This run uses the IHP SG13G2 PDK with a modified .lib file. The gates' delay, capacitance and power values were changed, so the results differ from those of the original IHP SG13G2. The other PDK files (.lef, .gds, wire RC) are unchanged.

$ cat config.mk
export PLATFORM = ihp-sg13g2
export DESIGN_NAME = wr_cnt_sm
export DESIGN_NICKNAME = d
export VERILOG_FILES = /design/src/rtl/ctrl_blk_pkg.sv /design/src/rtl/sat_cnt.sv /design/src/rtl/wr_cnt_sm.sv
export SDC_FILE = /design/constraint.sdc
export NUM_CORES = 1
export LEC_CHECK = 0
export ABC_AREA = 1
export BUFFER_PORTS_ARGS = -buffer_cell sg13g2_buf_2
export CAP_MARGIN = 25
export CORE_MARGIN = 20
export CORE_UTILIZATION = 56
export CTS_CLUSTER_SIZE = 7
export DETAILED_ROUTE_END_ITERATION = 10
export LIB_FILES = /design/modified/sg13g2_stdcell_typ_1p20V_25C.lib
export PLACE_DENSITY = 0.8
export SETUP_SLACK_MARGIN = 0.1
export SLEW_MARGIN = 5
export SYNTH_ARGS = -nofsm -noshare
export SYNTH_HDL_FRONTEND = slang
export SYNTH_SLANG_ARGS = --single-unit
$ cat constraint.sdc
create_clock -name clk -period 1.3 [get_ports clk]
set_input_delay 0.065 -clock clk [delete_from_list [all_inputs] [get_ports clk]]
set_output_delay 0.065 -clock clk [all_outputs]
set_load 0.01 [all_outputs]
$ cat src/rtl/ctrl_blk_pkg.sv
// Shared definitions for the 2-mode control block: lane encoding and word geometry.
// The read-side strobe counter reuses lane_t for its own mod-4 states.
package ctrl_blk_pkg;

   localparam int LANES  = 4;
   localparam int BYTE_W = 8;

   typedef enum logic [1:0] {
      BYTE0 = 2'd0,
      BYTE1 = 2'd1,
      BYTE2 = 2'd2,
      BYTE3 = 2'd3
   } lane_t;

   // Explicit wrap so every state has a defined successor.
   function automatic lane_t next_lane(input lane_t l);
      lane_t n;
      case (l)
         BYTE0:   n = BYTE1;
         BYTE1:   n = BYTE2;
         BYTE2:   n = BYTE3;
         BYTE3:   n = BYTE0;
         default: n = BYTE0;
      endcase
      return n;
   endfunction

endpackage

$ cat src/rtl/sat_cnt.sv
// Saturating up-counter with synchronous active-high reset.
module sat_cnt #(
   parameter int W = 16
) (
   input  logic         clk,
   input  logic         reset,
   input  logic         inc,
   output logic [W-1:0] q
);

   logic [W-1:0] cnt_q;
   logic [W-1:0] cnt_d;

   always_comb begin
      cnt_d = cnt_q;
      if (inc && (cnt_q != {W{1'b1}})) begin
         cnt_d = cnt_q + 1'b1;
      end
   end

   always_ff @(posedge clk) begin
      if (reset) begin
         cnt_q <= '0;
      end else begin
         cnt_q <= cnt_d;
      end
   end

   assign q = cnt_q;

endmodule

$ cat src/rtl/wr_cnt_sm.sv
// Write-side byte-lane packer: four bytes per word, big-endian, into a one-entry
// holding register that feeds the word FIFO; words lost to back-pressure are counted.
module wr_cnt_sm #(
   parameter int BYTE_W = ctrl_blk_pkg::BYTE_W,
   parameter int LANES  = ctrl_blk_pkg::LANES,
   parameter int CNT_W  = 16
) (
   input  logic                    clk,
   input  logic                    reset,
   input  logic                    data_ena,
   input  logic [BYTE_W-1:0]       data_in,
   input  logic                    fifo_full,
   output logic                    fifo_wr,
   output logic [LANES*BYTE_W-1:0] fifo_wdata,
   output logic [1:0]              wr_lane,
   output logic                    overflow,
   output logic [CNT_W-1:0]        words_wr,
   output logic [CNT_W-1:0]        words_drop
);

   import ctrl_blk_pkg::*;

   localparam int WORD_W = LANES * BYTE_W;

   lane_t             lane_q, lane_d;
   logic [WORD_W-1:0] asm_q, asm_d;
   logic [WORD_W-1:0] asm_merged;
   logic [WORD_W-1:0] hold_data_q, hold_data_d;
   logic              hold_valid_q, hold_valid_d;
   logic              overflow_q, overflow_d;
   logic              word_done;
   logic              drop;

   // FIFO handshake: a word transfers on a rising edge where fifo_wr=1. fifo_wr is
   // hold_valid_q & ~fifo_full, so it is never raised while the FIFO reports full
   // and it never depends on this cycle's data_ena.
   assign fifo_wr = hold_valid_q & ~fifo_full;

   assign word_done = data_ena && (lane_q == BYTE3);
   assign drop      = word_done && hold_valid_q && !fifo_wr;

   // Byte for the current lane merged into the assembly register; BYTE0 lands in the MSBs.
   always_comb begin
      asm_merged = asm_q;
      asm_merged[(LANES - 1 - int'(lane_q)) * BYTE_W +: BYTE_W] = data_in;
   end

   always_comb begin
      lane_d       = lane_q;
      asm_d        = asm_q;
      hold_data_d  = hold_data_q;
      hold_valid_d = hold_valid_q;
      overflow_d   = overflow_q;

      if (data_ena) begin
         lane_d = next_lane(lane_q);
         asm_d  = asm_merged;
      end

      // A completing word wins the hold slot whenever the slot is empty or draining.
      if (word_done && !drop) begin
         hold_data_d  = asm_merged;
         hold_valid_d = 1'b1;
      end else if (fifo_wr) begin
         hold_valid_d = 1'b0;
      end

      if (drop) begin
         overflow_d = 1'b1;
      end
   end

   always_ff @(posedge clk) begin
      if (reset) begin
         lane_q       <= BYTE0;
         asm_q        <= '0;
         hold_data_q  <= '0;
         hold_valid_q <= 1'b0;
         overflow_q   <= 1'b0;
      end else begin
         lane_q       <= lane_d;
         asm_q        <= asm_d;
         hold_data_q  <= hold_data_d;
         hold_valid_q <= hold_valid_d;
         overflow_q   <= overflow_d;
      end
   end

   sat_cnt #(.W(CNT_W)) u_words_wr (
      .clk   (clk),
      .reset (reset),
      .inc   (fifo_wr),
      .q     (words_wr)
   );

   sat_cnt #(.W(CNT_W)) u_words_drop (
      .clk   (clk),
      .reset (reset),
      .inc   (drop),
      .q     (words_drop)
   );

   assign fifo_wdata = hold_data_q;
   assign wr_lane    = lane_q;
   assign overflow   = overflow_q;

endmodule

$ cat ihp-sg13g2_excerpts/config.mk
# Some lines of ihp-sg13g2/config.mk
# The design's config.mk overrides what is set with ?=.
export DONT_USE_CELLS += \
sg13g2_lgcp_1 \
sg13g2_sighold \
sg13g2_slgcp_1 \
sg13g2_dfrbp_2
export CORE_MARGIN ?= 17.5
export PLACE_DENSITY ?= 0.65
export MIN_ROUTING_LAYER    ?= Metal2
export MAX_ROUTING_LAYER    ?= Metal5
$ cat ihp-sg13g2_excerpts/tech.lef
# Some lines of ihp-sg13g2/lef/sg13g2_tech.lef
LAYER Metal1
  TYPE ROUTING ;
  DIRECTION HORIZONTAL ;
  PITCH 0.42 ;
  WIDTH 0.16 ;
END Metal1
LAYER Metal2
  TYPE ROUTING ;
  DIRECTION VERTICAL ;
  PITCH 0.48 ;
  WIDTH 0.20 ;
END Metal2
LAYER Metal3
  TYPE ROUTING ;
  DIRECTION HORIZONTAL ;
  PITCH 0.42 ;
  WIDTH 0.20 ;
END Metal3
LAYER Metal4
  TYPE ROUTING ;
  DIRECTION VERTICAL ;
  PITCH 0.48 ;
  WIDTH 0.20 ;
END Metal4
LAYER Metal5
  TYPE ROUTING ;
  DIRECTION HORIZONTAL ;
  PITCH 0.42 ;
  WIDTH 0.20 ;
END Metal5
# Some lines of ihp-sg13g2/lef/sg13g2_stdcell.lef
SITE CoreSite
  CLASS CORE ;
  SIZE 0.48 BY 3.78 ;
END CoreSite
$ cat ihp-sg13g2_excerpts/setRC.tcl
# Some lines of ihp-sg13g2/setRC.tcl
# kohm/um and pF/um, for estimates until the routed wires are extracted.
set_layer_rc -layer Metal2 -resistance 2.53519E-03 -capacitance 1.69121E-04
set_layer_rc -layer Metal3 -resistance 1.54329E-03 -capacitance 1.82832E-04
set_layer_rc -layer Metal4 -resistance 6.31424E-04 -capacitance 1.66454E-04
set_layer_rc -layer Metal5 -resistance 6.84051E-04 -capacitance 8.57431E-05
set_wire_rc -signal -resistance 2.07259E-03 -capacitance 1.73072E-04
set_wire_rc -clock -resistance 2.48603E-03 -capacitance 1.44812E-04
$ cat ihp-sg13g2_excerpts/modified/cells.lib
/* modified .lib: these are not the original PDK's values */
/* An excerpt, not the whole library; the values are the modified ones that the flow read. Cells:
   for some kinds of gate, the type with the most instances after synthesis. Some cells of the worst
   setup path after layout are included. Some of that path's arcs have their delay table, with only
   the index points near the path's slews and loads. The other tables are samples, cut to their
   first index points. Other cells, attributes and tables are omitted. */
/* /design/modified/sg13g2_stdcell_typ_1p20V_25C.lib (modified) */
library (sg13g2_stdcell_typ_1p20V_25C) {
  delay_model : table_lookup;
  capacitive_load_unit (1,pf);
  leakage_power_unit : "1pW";
  time_unit : "1ns";
  voltage_unit : "1V";
  nom_voltage : 1.2;
  power_lut_template (POWER_7x7ds1) {
    variable_1 : input_transition_time;
    variable_2 : total_output_net_capacitance;
  }
  lu_table_template (TIMING_DELAY_7x7ds1) {
    variable_1 : input_net_transition;
    variable_2 : total_output_net_capacitance;
  }
  power_lut_template (passive_POWER_7x1ds1) {
    variable_1 : input_transition_time;
  }
  cell (sg13g2_a21oi_1) {
    area : 9.072;
    cell_leakage_power : 85.8578;
    pin (Y) {
      direction : "output";
      function : "!((A1*A2)+B1)";
      timing () {
        related_pin : "A1";
        timing_sense : negative_unate;
        timing_type : combinational;
        cell_rise (TIMING_DELAY_7x7ds1) {
          index_1 ("0.0186, 0.0966");
          index_2 ("0.001, 0.0234, 0.039");
          values ( \
            "0.0379973, 0.144749, 0.217676", \
            "0.0588447, 0.171041, 0.244311" \
          );
        }
      }
    }
    pin (A1) {
      direction : "input";
      capacitance : 0.00289336;
      rise_capacitance : 0.00286648;
      fall_capacitance : 0.00292024;
    }
    pin (A2) {
      direction : "input";
      capacitance : 0.00292751;
      rise_capacitance : 0.00297199;
      fall_capacitance : 0.00288303;
    }
    pin (B1) {
      direction : "input";
      capacitance : 0.00276316;
      rise_capacitance : 0.00283085;
      fall_capacitance : 0.00269548;
    }
  }
  cell (sg13g2_buf_1) {
    area : 7.2576;
    cell_leakage_power : 54.0553;
    pin (X) {
      direction : "output";
      function : "A";
    }
    pin (A) {
      direction : "input";
      capacitance : 0.00248973;
      rise_capacitance : 0.002522;
      fall_capacitance : 0.00245746;
    }
  }
  cell (sg13g2_buf_2) {
    area : 9.072;
    pin (X) {
      direction : "output";
      function : "A";
      timing () {
        related_pin : "A";
        timing_sense : positive_unate;
        timing_type : combinational;
        cell_fall (TIMING_DELAY_7x7ds1) {
          index_1 ("0.0186, 0.0966");
          index_2 ("0.001, 0.0468, 0.078");
          values ( \
            "0.0402915, 0.0808949, 0.104086", \
            "0.0642369, 0.105698, 0.128946" \
          );
        }
      }
    }
    pin (A) {
      direction : "input";
      capacitance : 0.00288119;
      rise_capacitance : 0.0029293;
      fall_capacitance : 0.00283307;
    }
  }
  cell (sg13g2_dfrbpq_1) {
    area : 48.9888;
    cell_leakage_power : 260.363;
    pin (Q) {
      direction : "output";
      function : "IQ";
    }
    pin (CLK) {
      direction : "input";
      capacitance : 0.00301895;
      rise_capacitance : 0.00323659;
      fall_capacitance : 0.00276504;
      internal_power () {
        rise_power (passive_POWER_7x1ds1) {
          index_1 ("0.0186, 0.0966");
          values ( \
            "0.00883744, 0.0085284" \
          );
        }
      }
    }
    pin (D) {
      direction : "input";
      capacitance : 0.00154739;
      rise_capacitance : 0.00153639;
      fall_capacitance : 0.00155839;
    }
    pin (RESET_B) {
      direction : "input";
      capacitance : 0.00554446;
      rise_capacitance : 0.00555528;
      fall_capacitance : 0.00553543;
    }
    ff (IQ,IQN) {
      clear : "RESET_B'";
      clocked_on : "CLK";
      next_state : "D";
    }
  }
  cell (sg13g2_dfrbpq_2) {
    area : 50.8032;
    pin (Q) {
      direction : "output";
      function : "IQ";
      timing () {
        related_pin : "CLK";
        timing_sense : non_unate;
        timing_type : rising_edge;
        cell_rise (TIMING_DELAY_7x7ds1) {
          index_1 ("0.0186, 0.0966");
          index_2 ("0.001, 0.0468");
          values ( \
            "0.117235, 0.167471", \
            "0.14352, 0.193749" \
          );
        }
      }
    }
    pin (CLK) {
      direction : "input";
      capacitance : 0.00302918;
      rise_capacitance : 0.00324719;
      fall_capacitance : 0.00277482;
    }
    pin (D) {
      direction : "input";
      capacitance : 0.00155138;
      rise_capacitance : 0.00154053;
      fall_capacitance : 0.00156223;
    }
    pin (RESET_B) {
      direction : "input";
      capacitance : 0.00559248;
      rise_capacitance : 0.00560378;
      fall_capacitance : 0.00558308;
    }
    ff (IQ,IQN) {
      clear : "RESET_B'";
      clocked_on : "CLK";
      next_state : "D";
    }
  }
  cell (sg13g2_inv_1) {
    area : 5.4432;
    cell_leakage_power : 32.7617;
    pin (Y) {
      direction : "output";
      function : "!(A)";
      timing () {
        related_pin : "A";
        timing_sense : negative_unate;
        timing_type : combinational;
        cell_rise (TIMING_DELAY_7x7ds1) {
          index_1 ("0.0186, 0.0966");
          index_2 ("0.001, 0.0234");
          values ( \
            "0.0137783, 0.0568809", \
            "0.0266884, 0.0853439" \
          );
        }
      }
      internal_power () {
        related_pin : "A";
        rise_power (POWER_7x7ds1) {
          index_1 ("0.0186, 0.0966, 0.174");
          index_2 ("0.001, 0.0234");
          values ( \
            "0.00132098, 0.0016987", \
            "0.00132059, 0.00148844", \
            "0.00148022, 0.00143998" \
          );
        }
      }
    }
    pin (A) {
      direction : "input";
      capacitance : 0.00246601;
      rise_capacitance : 0.00251051;
      fall_capacitance : 0.00242151;
    }
  }
  cell (sg13g2_nand2_1) {
    area : 7.2576;
    cell_leakage_power : 40.6228;
    pin (Y) {
      direction : "output";
      function : "!(A*B)";
      timing () {
        related_pin : "A";
        timing_sense : negative_unate;
        timing_type : combinational;
        cell_fall (TIMING_DELAY_7x7ds1) {
          index_1 ("0.0186, 0.0966");
          index_2 ("0.001, 0.0234, 0.039");
          values ( \
            "0.0186926, 0.076968, 0.116487", \
            "0.0328173, 0.102671, 0.14271" \
          );
        }
      }
    }
    pin (A) {
      direction : "input";
      capacitance : 0.00256848;
      rise_capacitance : 0.0026056;
      fall_capacitance : 0.00253136;
    }
    pin (B) {
      direction : "input";
      capacitance : 0.00265053;
      rise_capacitance : 0.00275547;
      fall_capacitance : 0.00254558;
    }
  }
  cell (sg13g2_nand2b_1) {
    area : 9.072;
    pin (Y) {
      direction : "output";
      function : "!(!A_N*B)";
      timing () {
        related_pin : "B";
        timing_sense : negative_unate;
        timing_type : combinational;
        cell_rise (TIMING_DELAY_7x7ds1) {
          index_1 ("0.0186, 0.0966, 0.174");
          index_2 ("0.001, 0.0234, 0.039");
          values ( \
            "0.0162172, 0.0561021, 0.0830248", \
            "0.0324503, 0.0829734, 0.110565", \
            "0.0410274, 0.104457, 0.135128" \
          );
        }
      }
    }
    pin (A_N) {
      direction : "input";
      capacitance : 0.00199554;
      rise_capacitance : 0.00202217;
      fall_capacitance : 0.00196891;
    }
    pin (B) {
      direction : "input";
      capacitance : 0.00269258;
      rise_capacitance : 0.0027979;
      fall_capacitance : 0.00258727;
    }
  }
  cell (sg13g2_nand3_1) {
    area : 9.072;
    pin (Y) {
      direction : "output";
      function : "!(A*B*C)";
      timing () {
        related_pin : "A";
        timing_sense : negative_unate;
        timing_type : combinational;
        cell_fall (TIMING_DELAY_7x7ds1) {
          index_1 ("0.0186, 0.0966, 0.174");
          index_2 ("0.001, 0.0234, 0.039");
          values ( \
            "0.0272364, 0.111751, 0.16945", \
            "0.0430408, 0.13459, 0.192618", \
            "0.0530926, 0.156444, 0.21562" \
          );
        }
      }
    }
    pin (A) {
      direction : "input";
      capacitance : 0.002563;
      rise_capacitance : 0.00259501;
      fall_capacitance : 0.00253098;
    }
    pin (B) {
      direction : "input";
      capacitance : 0.00267845;
      rise_capacitance : 0.00277227;
      fall_capacitance : 0.00258462;
    }
    pin (C) {
      direction : "input";
      capacitance : 0.00265146;
      rise_capacitance : 0.00275922;
      fall_capacitance : 0.0025437;
    }
  }
  cell (sg13g2_nor2_1) {
    area : 7.2576;
    cell_leakage_power : 72.9727;
    pin (Y) {
      direction : "output";
      function : "!(A+B)";
    }
    pin (A) {
      direction : "input";
      capacitance : 0.00367922;
      rise_capacitance : 0.00364474;
      fall_capacitance : 0.00371371;
    }
    pin (B) {
      direction : "input";
      capacitance : 0.00353206;
      rise_capacitance : 0.00362125;
      fall_capacitance : 0.00344286;
    }
  }
  cell (sg13g2_nor2b_2) {
    area : 12.7008;
    pin (Y) {
      direction : "output";
      function : "!(A+!B_N)";
      timing () {
        related_pin : "A";
        timing_sense : negative_unate;
        timing_type : combinational;
        cell_rise (TIMING_DELAY_7x7ds1) {
          index_1 ("0.0186, 0.0966, 0.174");
          index_2 ("0.001, 0.0468, 0.078");
          values ( \
            "0.0254992, 0.138542, 0.213386", \
            "0.0425834, 0.167862, 0.242822", \
            "0.0512137, 0.195732, 0.271762" \
          );
        }
      }
    }
    pin (A) {
      direction : "input";
      capacitance : 0.0068627;
      rise_capacitance : 0.00705186;
      fall_capacitance : 0.00667355;
    }
    pin (B_N) {
      direction : "input";
      capacitance : 0.00324337;
      rise_capacitance : 0.00329727;
      fall_capacitance : 0.00318946;
    }
  }
  cell (sg13g2_o21ai_1) {
    area : 9.072;
    cell_leakage_power : 75.984;
    pin (Y) {
      direction : "output";
      function : "!((A1+A2)*B1)";
      timing () {
        related_pin : "A1";
        timing_sense : negative_unate;
        timing_type : combinational;
        cell_rise (TIMING_DELAY_7x7ds1) {
          index_1 ("0.0186, 0.0966");
          index_2 ("0.001, 0.0234");
          values ( \
            "0.0334207, 0.111813", \
            "0.0476741, 0.128016" \
          );
        }
      }
      internal_power () {
        related_pin : "B1";
        rise_power (POWER_7x7ds1) {
          index_1 ("0.0186, 0.0966");
          index_2 ("0.001, 0.0234");
          values ( \
            "0.00110473, 0.00143974", \
            "0.00100468, 0.00128577" \
          );
        }
      }
    }
    pin (A1) {
      direction : "input";
      capacitance : 0.00431558;
      rise_capacitance : 0.00443415;
      fall_capacitance : 0.00419702;
    }
    pin (A2) {
      direction : "input";
      capacitance : 0.00427597;
      rise_capacitance : 0.00451525;
      fall_capacitance : 0.00403668;
    }
    pin (B1) {
      direction : "input";
      capacitance : 0.00410833;
      rise_capacitance : 0.00422351;
      fall_capacitance : 0.00399314;
    }
  }
  cell (sg13g2_tiehi) {
    area : 7.2576;
    cell_leakage_power : 47.6142;
    pin (L_HI) {
      direction : "output";
      function : "1";
    }
  }
  cell (sg13g2_xnor2_1) {
    area : 14.5152;
    cell_leakage_power : 85.6975;
    pin (Y) {
      direction : "output";
      function : "!(A^B)";
      timing () {
        related_pin : "A";
        timing_sense : non_unate;
        timing_type : combinational;
        cell_rise (TIMING_DELAY_7x7ds1) {
          index_1 ("0.0186, 0.0966, 0.174");
          index_2 ("0.001, 0.0234");
          values ( \
            "0.0386212, 0.132355", \
            "0.0581758, 0.155194", \
            "0.0703235, 0.174921" \
          );
        }
      }
    }
    pin (A) {
      direction : "input";
      capacitance : 0.00640884;
      rise_capacitance : 0.00644668;
      fall_capacitance : 0.006371;
    }
    pin (B) {
      direction : "input";
      capacitance : 0.00580067;
      rise_capacitance : 0.00582496;
      fall_capacitance : 0.00577639;
    }
  }
}
# results with the modified .lib
-- After elaboration in Yosys (flattened, before gate mapping)
Cells that the tools add are included.
- flip-flop bits (word level): 100
- $add $sub $neg: 4
- shift-type cells: 2
- eq/ne operators: 5
- bitwise logic cells: 2
- reductions and logical operators: 10
- multiplexer cells: 4
- operators by type and width (operator ; number):
    $neg A6 Y33 ; 1
    $shift A8 B33 Y32 const A ; 1
    $shiftx A8 B33 Y32 ; 1
    $add A16 B1 Y16 const B ; 2
    $bwmux W32 ; 1
    $ne A16 B16 Y1 const B ; 2
    $pmux W2 S4 ; 1
    $logic_and A1 B1 Y1 ; 6
    $eq A2 B2 Y1 const B ; 2
    $sub A2 B2 Y3 const A ; 1
    $eq A2 B1 Y1 const B ; 1
    $logic_not A1 Y1 ; 2
    $logic_not A2 Y1 ; 1
    $mux W1 ; 2
    $reduce_bool A2 Y1 ; 1
    $and A1 B1 Y1 ; 1
    $not A1 Y1 ; 1

-- Logic depth before layout (Yosys ltp)
- depth after elaboration: 7
- mapped depth: 15

-- Modules after synthesis
Synthesis repeated with hierarchy kept, for this count alone.
- cell total of the unflattened synthesis: 824
- area, all modules: 10434.6 um^2
- by module, submodules not included (module ; seq. area each (um^2) ; instances ; area each (um^2) ; cells each):
    wr_cnt_sm ; 3331.2 ; 1 ; 6827.6 ; 540
    sat_cnt ; 783.8 ; 2 ; 1803.5 ; 142

-- Least setup slack after synthesis
OpenSTA, ideal clock, no wires.
- kind: reg-to-reg
- from: register u_words_wr.cnt_q[0] (netlist: u_words_wr.q[0])
- to: register u_words_wr.cnt_q[4] (netlist: u_words_wr.q[4])
- period minus slack after synthesis: 1.027 ns
- library setup time: 0.079 ns
- data required time: 1.221 ns
- cell stages (with the launch flop): 16
- slack: 0.273 ns
- arrival: 0.947 ns
- cells stage by stage: dfrbpq_1 > nand3_1 > nor2_2 > nand3_1 > nor2_2 > nand3_1 > nor2_2 > nand3_1 > nor2b_2 > nand3_1 > buf_4 > buf_8 > nand3_1 > nand2b_2 > nand2b_1 > inv_1
- longest elaborated chain between the ends: 2
- elaborated cells on any way between the ends: 3
- classes of those cells: add/sub: 1; eq/ne: 1; reduce/logical: 1
- ends and longest elaborated chain (element ; RTL line ; source):
    start: declaration ; sat_cnt.sv:11 ; logic [W-1:0] cnt_q;
    start signal: assignment ; sat_cnt.sv:25 ; cnt_q <= cnt_d;
    parallel branches: the longest is 2 deep, another holds $add A16 B1 Y16 ; - ;
Several ways; the timed one is not identified.
A chain may end at the register's enable or synchronous reset.

-- Worst setup path in the final report
Same ends and word-level chain as after synthesis.

-- The excerpt's cells in the synthesized netlist
- instances and area (cell ; number ; area of all instances (um^2)):
    inv_1 ; 185 ; 1007.0
    o21ai_1 ; 142 ; 1288.2
    dfrbpq_1 ; 100 ; 4898.9
    nand2_1 ; 93 ; 675.0
    nand3_1 ; 59 ; 535.2
    nand2b_1 ; 37 ; 335.7
    buf_1 ; 26 ; 188.7
    a21oi_1 ; 9 ; 81.6
    nor2_1 ; 9 ; 65.3
    xnor2_1 ; 7 ; 101.6
    nor2b_2 ; 2 ; 25.4
    buf_2 ; 1 ; 9.1
    tiehi ; 1 ; 7.3
    types not in the excerpt (10) ; 25 ; 339.3
    all cells ; 696 ; 9558.3

-- Slew, load and delay along the final worst setup path
Loads are pin plus wire capacitance. Wire resistance can move a delay away from a plain table lookup.
- kind: reg-to-reg
- clock arrival at the launching flip-flop: 0.2181 ns
- arc by arc (cell ; timing arc ; transitions ; wire delay to the input (ns) ; input slew (ns) ; fanout ; output load (pF) ; arc delay (ns) ; arrival at the output (ns)):
    dfrbpq_2 ; CLK -> Q ; rise -> rise ; 0.0000 ; 0.0227 ; 5 ; 0.0195 ; 0.1388 ; 0.3569
    nand3_1 ; C -> Y ; rise -> fall ; 0.0003 ; 0.0364 ; 2 ; 0.0121 ; 0.0811 ; 0.4382
    nor2_2 ; A -> Y ; fall -> rise ; 0.0001 ; 0.0749 ; 3 ; 0.0150 ; 0.0838 ; 0.5222
    nand3_1 ; C -> Y ; rise -> fall ; 0.0002 ; 0.0666 ; 2 ; 0.0149 ; 0.0984 ; 0.6209
    nor2_2 ; A -> Y ; fall -> rise ; 0.0002 ; 0.0887 ; 2 ; 0.0075 ; 0.0676 ; 0.6887
    nand3_1 ; A -> Y ; rise -> fall ; 0.0001 ; 0.0441 ; 2 ; 0.0127 ; 0.0776 ; 0.7664
    nor2_2 ; A -> Y ; fall -> rise ; 0.0001 ; 0.0781 ; 3 ; 0.0118 ; 0.0763 ; 0.8429
    nand3_1 ; A -> Y ; rise -> fall ; 0.0002 ; 0.0567 ; 2 ; 0.0099 ; 0.0697 ; 0.9128
    nor2b_2 ; A -> Y ; fall -> rise ; 0.0000 ; 0.0654 ; 2 ; 0.0081 ; 0.0544 ; 0.9672
    nand3_1 ; A -> Y ; rise -> fall ; 0.0000 ; 0.0478 ; 2 ; 0.0105 ; 0.0700 ; 1.0373
    buf_2 ; A -> X ; fall -> fall ; 0.0000 ; 0.0676 ; 7 ; 0.0289 ; 0.0800 ; 1.1174
    nand2b_1 ; B -> Y ; fall -> rise ; 0.0007 ; 0.0376 ; 2 ; 0.0142 ; 0.0451 ; 1.1632
    nand2_1 ; A -> Y ; rise -> fall ; 0.0002 ; 0.0446 ; 1 ; 0.0044 ; 0.0328 ; 1.1962
    nand2b_1 ; A_N -> Y ; fall -> fall ; 0.0001 ; 0.0256 ; 1 ; 0.0027 ; 0.0453 ; 1.2416
    inv_1 ; A -> Y ; fall -> rise ; 0.0000 ; 0.0195 ; 1 ; 0.0023 ; 0.0164 ; 1.2580
- arrival: 1.2580 ns
- data required time: 1.4406 ns
- slack: 0.1826 ns

# results with the modified .lib
==> results.json <==
{
  "outcome": "finished with violations",
  "violations": "fanout limit",
  "total_power_w": 0.005563,
  "max_stage_delay_ns": 0.14,
  "yosysTopAreaCellShare_pct": 51.25,
  "drt_iter0_drc": 291,
  "postSynthAreaPerCell_um2": 13.73,
  "clk_pin_slew_ns": 0.02,
  "path_buf_inv": 2,
  "path_common_cell": "nand3_1",
  "postLayoutCoreUtil_pct": 71.80,
  "clock_path_buffers": 2,
  "crit_path_max_fanout": 7,
  "grt_most_used_layer": "Metal2",
  "synth_comb_area_leader": "simple AND/OR/NAND/NOR gates",
  "initial_core_util_pct": 58.91,
  "fin_nets": 936,
  "post_synth_instance_area_um2": 9558,
  "synth_commonest_cells": "185 x inv_1, 142 x o21ai_1, 100 x dfrbpq_1",
  "design_area_um2": 11650,
  "area_delta_synth_final_pct": 21.89,
  "synthXorXnorAreaFrac_pct": 1.367,
  "wl_per_cell_um": 18.99,
  "ys.warnings.count": 1,
  "hp-class": "in2reg",
  "startpoint_type": "flip-flop",
  "r2r-end": "u_words_wr.q[4]$_SDFFE_PP0P_",
  "worst_slew_pin_slew_ns": 0.2537,
  "ff2ff_path_depth": 14,
  "avgViaCountPerCell": 5.160,
  "critical_path_arrival_ns": 1.26,
  "chipWidth_um": 170.6,
  "final.setup.tns_ns": 0,
  "dpl_cell_area_um2": 11020,
  "rows": 33,
  "via_count": 4819,
  "gr-usage-metal3_pct": 11.86,
  "synth_seq_cells": 100,
  "finalCritPeriodShare_pct": 85.95,
  "final-setup-viol-count": 0,
  "track_usage_pct": 8.355,
  "critPathCaptureType": "flip-flop",
  "syn_inst": 696,
  "worstHoldStart": "reset",
  "antenna_left": 0,
  "firstDrtPassIters": 4,
  "cap_violations": 0,
  "final_layout_size_suffix_gt1_share_pct": 13.38,
  "grt_max_degree": 17,
  "critPathKind": "reg2reg",
  "path_cells": "nand3_1 -> nor2_2 -> nand3_1 -> nor2_2 -> nand3_1 -> nor2_2 -> nand3_1 -> nor2b_2 -> nand3_1 -> buf_2 -> nand2b_1 -> nand2_1 -> nand2b_1 -> inv_1",
  "grt_overflow": 0,
  "portBuffers": 79,
  "synth_sequential_area_ratio_pct": 51.25,
  "hold_viol": 0,
  "synthFlopType": "dfrbpq_1",
  "metal4_usage_pct": 0.1106,
  "drc": 0,
  "vdd_drop_max_mv": 9.939,
  "synth_most_common_cell": "inv_1",
  "core-area_um2": 16230,
  "power_density_nw_per_um2": 477.5,
  "synth_compound_area_share_pct": 14.33,
  "io_pins": 80,
  "wl_um": 17740,
  "min_to": "u_words_drop.q[3]$_SDFFE_PP0P_",
  "rrSetupSlack_ns": 0.18,
  "holdPathStages": 4,
  "synth.largest_area_cell": "dfrbpq_1",
  "dieHeight_um": 170.6,
  "cts_root_buffer": "buf_4",
  "cts.sinks": 100,
  "ys_types": 23,
  "slowest_stage": "dfrbpq_2",
  "insertion_delay_ns": 0.22,
  "synth_mux_area_share_pct": 0,
  "n_tap_cell": 0,
  "grt_pass1_wl_um": 28280,
  "fin_skew_ns": 0.001839,
  "rsz0062_at_grt": "false",
  "power.leakage_nw": 242.0,
  "drv_fanout": 1,
  "clock.fmax_ghz": 0.8950,
  "synthTopCellsByArea": "dfrbpq_1 51%, o21ai_1 13%, inv_1 11%, nand2_1 7.1%, nand3_1 5.6%",
  "use_metal2_pct": 22.78,
  "antennaDiodeCount": 0,
  "h-tree-depth": 4,
  "timing.rr.start": "u_words_wr.q[0]$_SDFFE_PP0P_",
  "gp_congestion": 0.4909,
  "yosys.area_share.simple_pct": 18.75,
  "nFillCells": 781,
  "required_ns": 1.44,
  "relSlewSlack_pct": 89.88,
  "die_area_um2": 29120,
  "slew_viol_final": 0,
  "crit_family": "simple AND/OR/NAND/NOR gates",
  "grt_pass1_vias": 4605,
  "dpl.hpwl_um": 13800,
  "cts_buffers": 17,
  "cts_tree": "built",
  "period_needed_ns": 1.117,
  "antenna_found_initial": 0
}
layout make-up:
class / instances / area, µm² / share of cell area [%]
repair buffers: 145 / 1210 / 10.39
inverters: 186 / 1018 / 8.737
multi-input cells: 374 / 3293 / 28.27
tie cells: 100 / 725.8 / 6.230
clock buffers: 29 / 500.8 / 4.298
flip-flops and latches: 100 / 4903 / 42.08
metrics by stage:
step | hold slack, ns | setup slack, ns | cells
floorplan | 0.1863 | 0.2735 | 795
CTS | 0.01001 | 0.1227 | 922
global placement | 0.1959 | 0.1354 | 889
detailed placement | 0.1951 | 0.08694 | 889
finish | 0.01665 | 0.1827 | 934
global route | 0.01391 | 0.09147 | 934
sequential cells by signal (all words and copies together), names as in the netlist:
register and count:
u_words_drop.q 16, hold_valid_q 1, wr_lane 2, overflow 1, u_words_wr.q 16, fifo_wdata 32, asm_q 32
worst max-delay path by stage:
stage	from	to	slack (ns)	depth (start not counted)
floorplan	u_words_wr.q[0]$_SDFFE_PP0P_	u_words_wr.q[4]$_SDFFE_PP0P_	0.27	15
CTS	u_words_wr.q[0]$_SDFFE_PP0P_	u_words_wr.q[12]$_SDFFE_PP0P_	0.12	15
detailed placement	u_words_drop.q[1]$_SDFFE_PP0P_	u_words_drop.q[1]$_SDFFE_PP0P_	0.09	14
finish	u_words_wr.q[0]$_SDFFE_PP0P_	u_words_wr.q[4]$_SDFFE_PP0P_	0.18	14
global route	u_words_drop.q[0]$_SDFFE_PP0P_	u_words_drop.q[11]$_SDFFE_PP0P_	0.09	15
global placement	u_words_wr.q[0]$_SDFFE_PP0P_	u_words_wr.q[10]$_SDFFE_PP0P_	0.14	15
cell families (layout without fill, tap and decap cells):
group | Yosys count | after routing
compound gates | 151 | 151
xor+xnor | 9 | 9
buf+inv | 221 | 360
flops | 100 | 100
other cells | 1 | 100
simple gates | 214 | 214
tightest hold or removal path, cell delays in order:
cell	delay [ns]
buf_2	0.04
inv_1	0.06
nand3_1	0.03
inv_1	0.01
per-layer routing:
layer	routed length [µm]	vias up
Metal1	-	2572
Metal2	9902	2124
Metal3	7208	123
Metal4	625	0
Metal5	0	-
report_power, final:
group / switching [W] / internal [W] / total (W)
Clock: 0.000809 / 0.000967 / 0.00178
Combinational: 0.000259 / 0.0000801 / 0.000340
Sequential: 0.0000313 / 0.00342 / 0.00345
what timing repair did:
item	in CTS	in global routing
pin swaps	1	5
gates resized for setup	0	5
endpoints found under the setup margin	20	30
hold buffers	0	0
setup buffers	4	12
hold endpoints to repair	0	0
cells in the final DEF, fill, tap and decap left out, drive strengths merged:
| cell | instances |
|---|---|
| a21oi | 9 |
| buf | 174 |
| dfrbpq | 100 |
| inv | 186 |
| nand2 | 96 |
| nand2b | 38 |
| nand3 | 59 |
| nand3b | 1 |
| nand4 | 5 |
| nor2 | 12 |
| nor2b | 2 |
| nor3 | 1 |
| o21ai | 142 |
| tiehi | 100 |
| xnor2 | 7 |
| xor2 | 2 |
(Power assumes the default switching activity.)
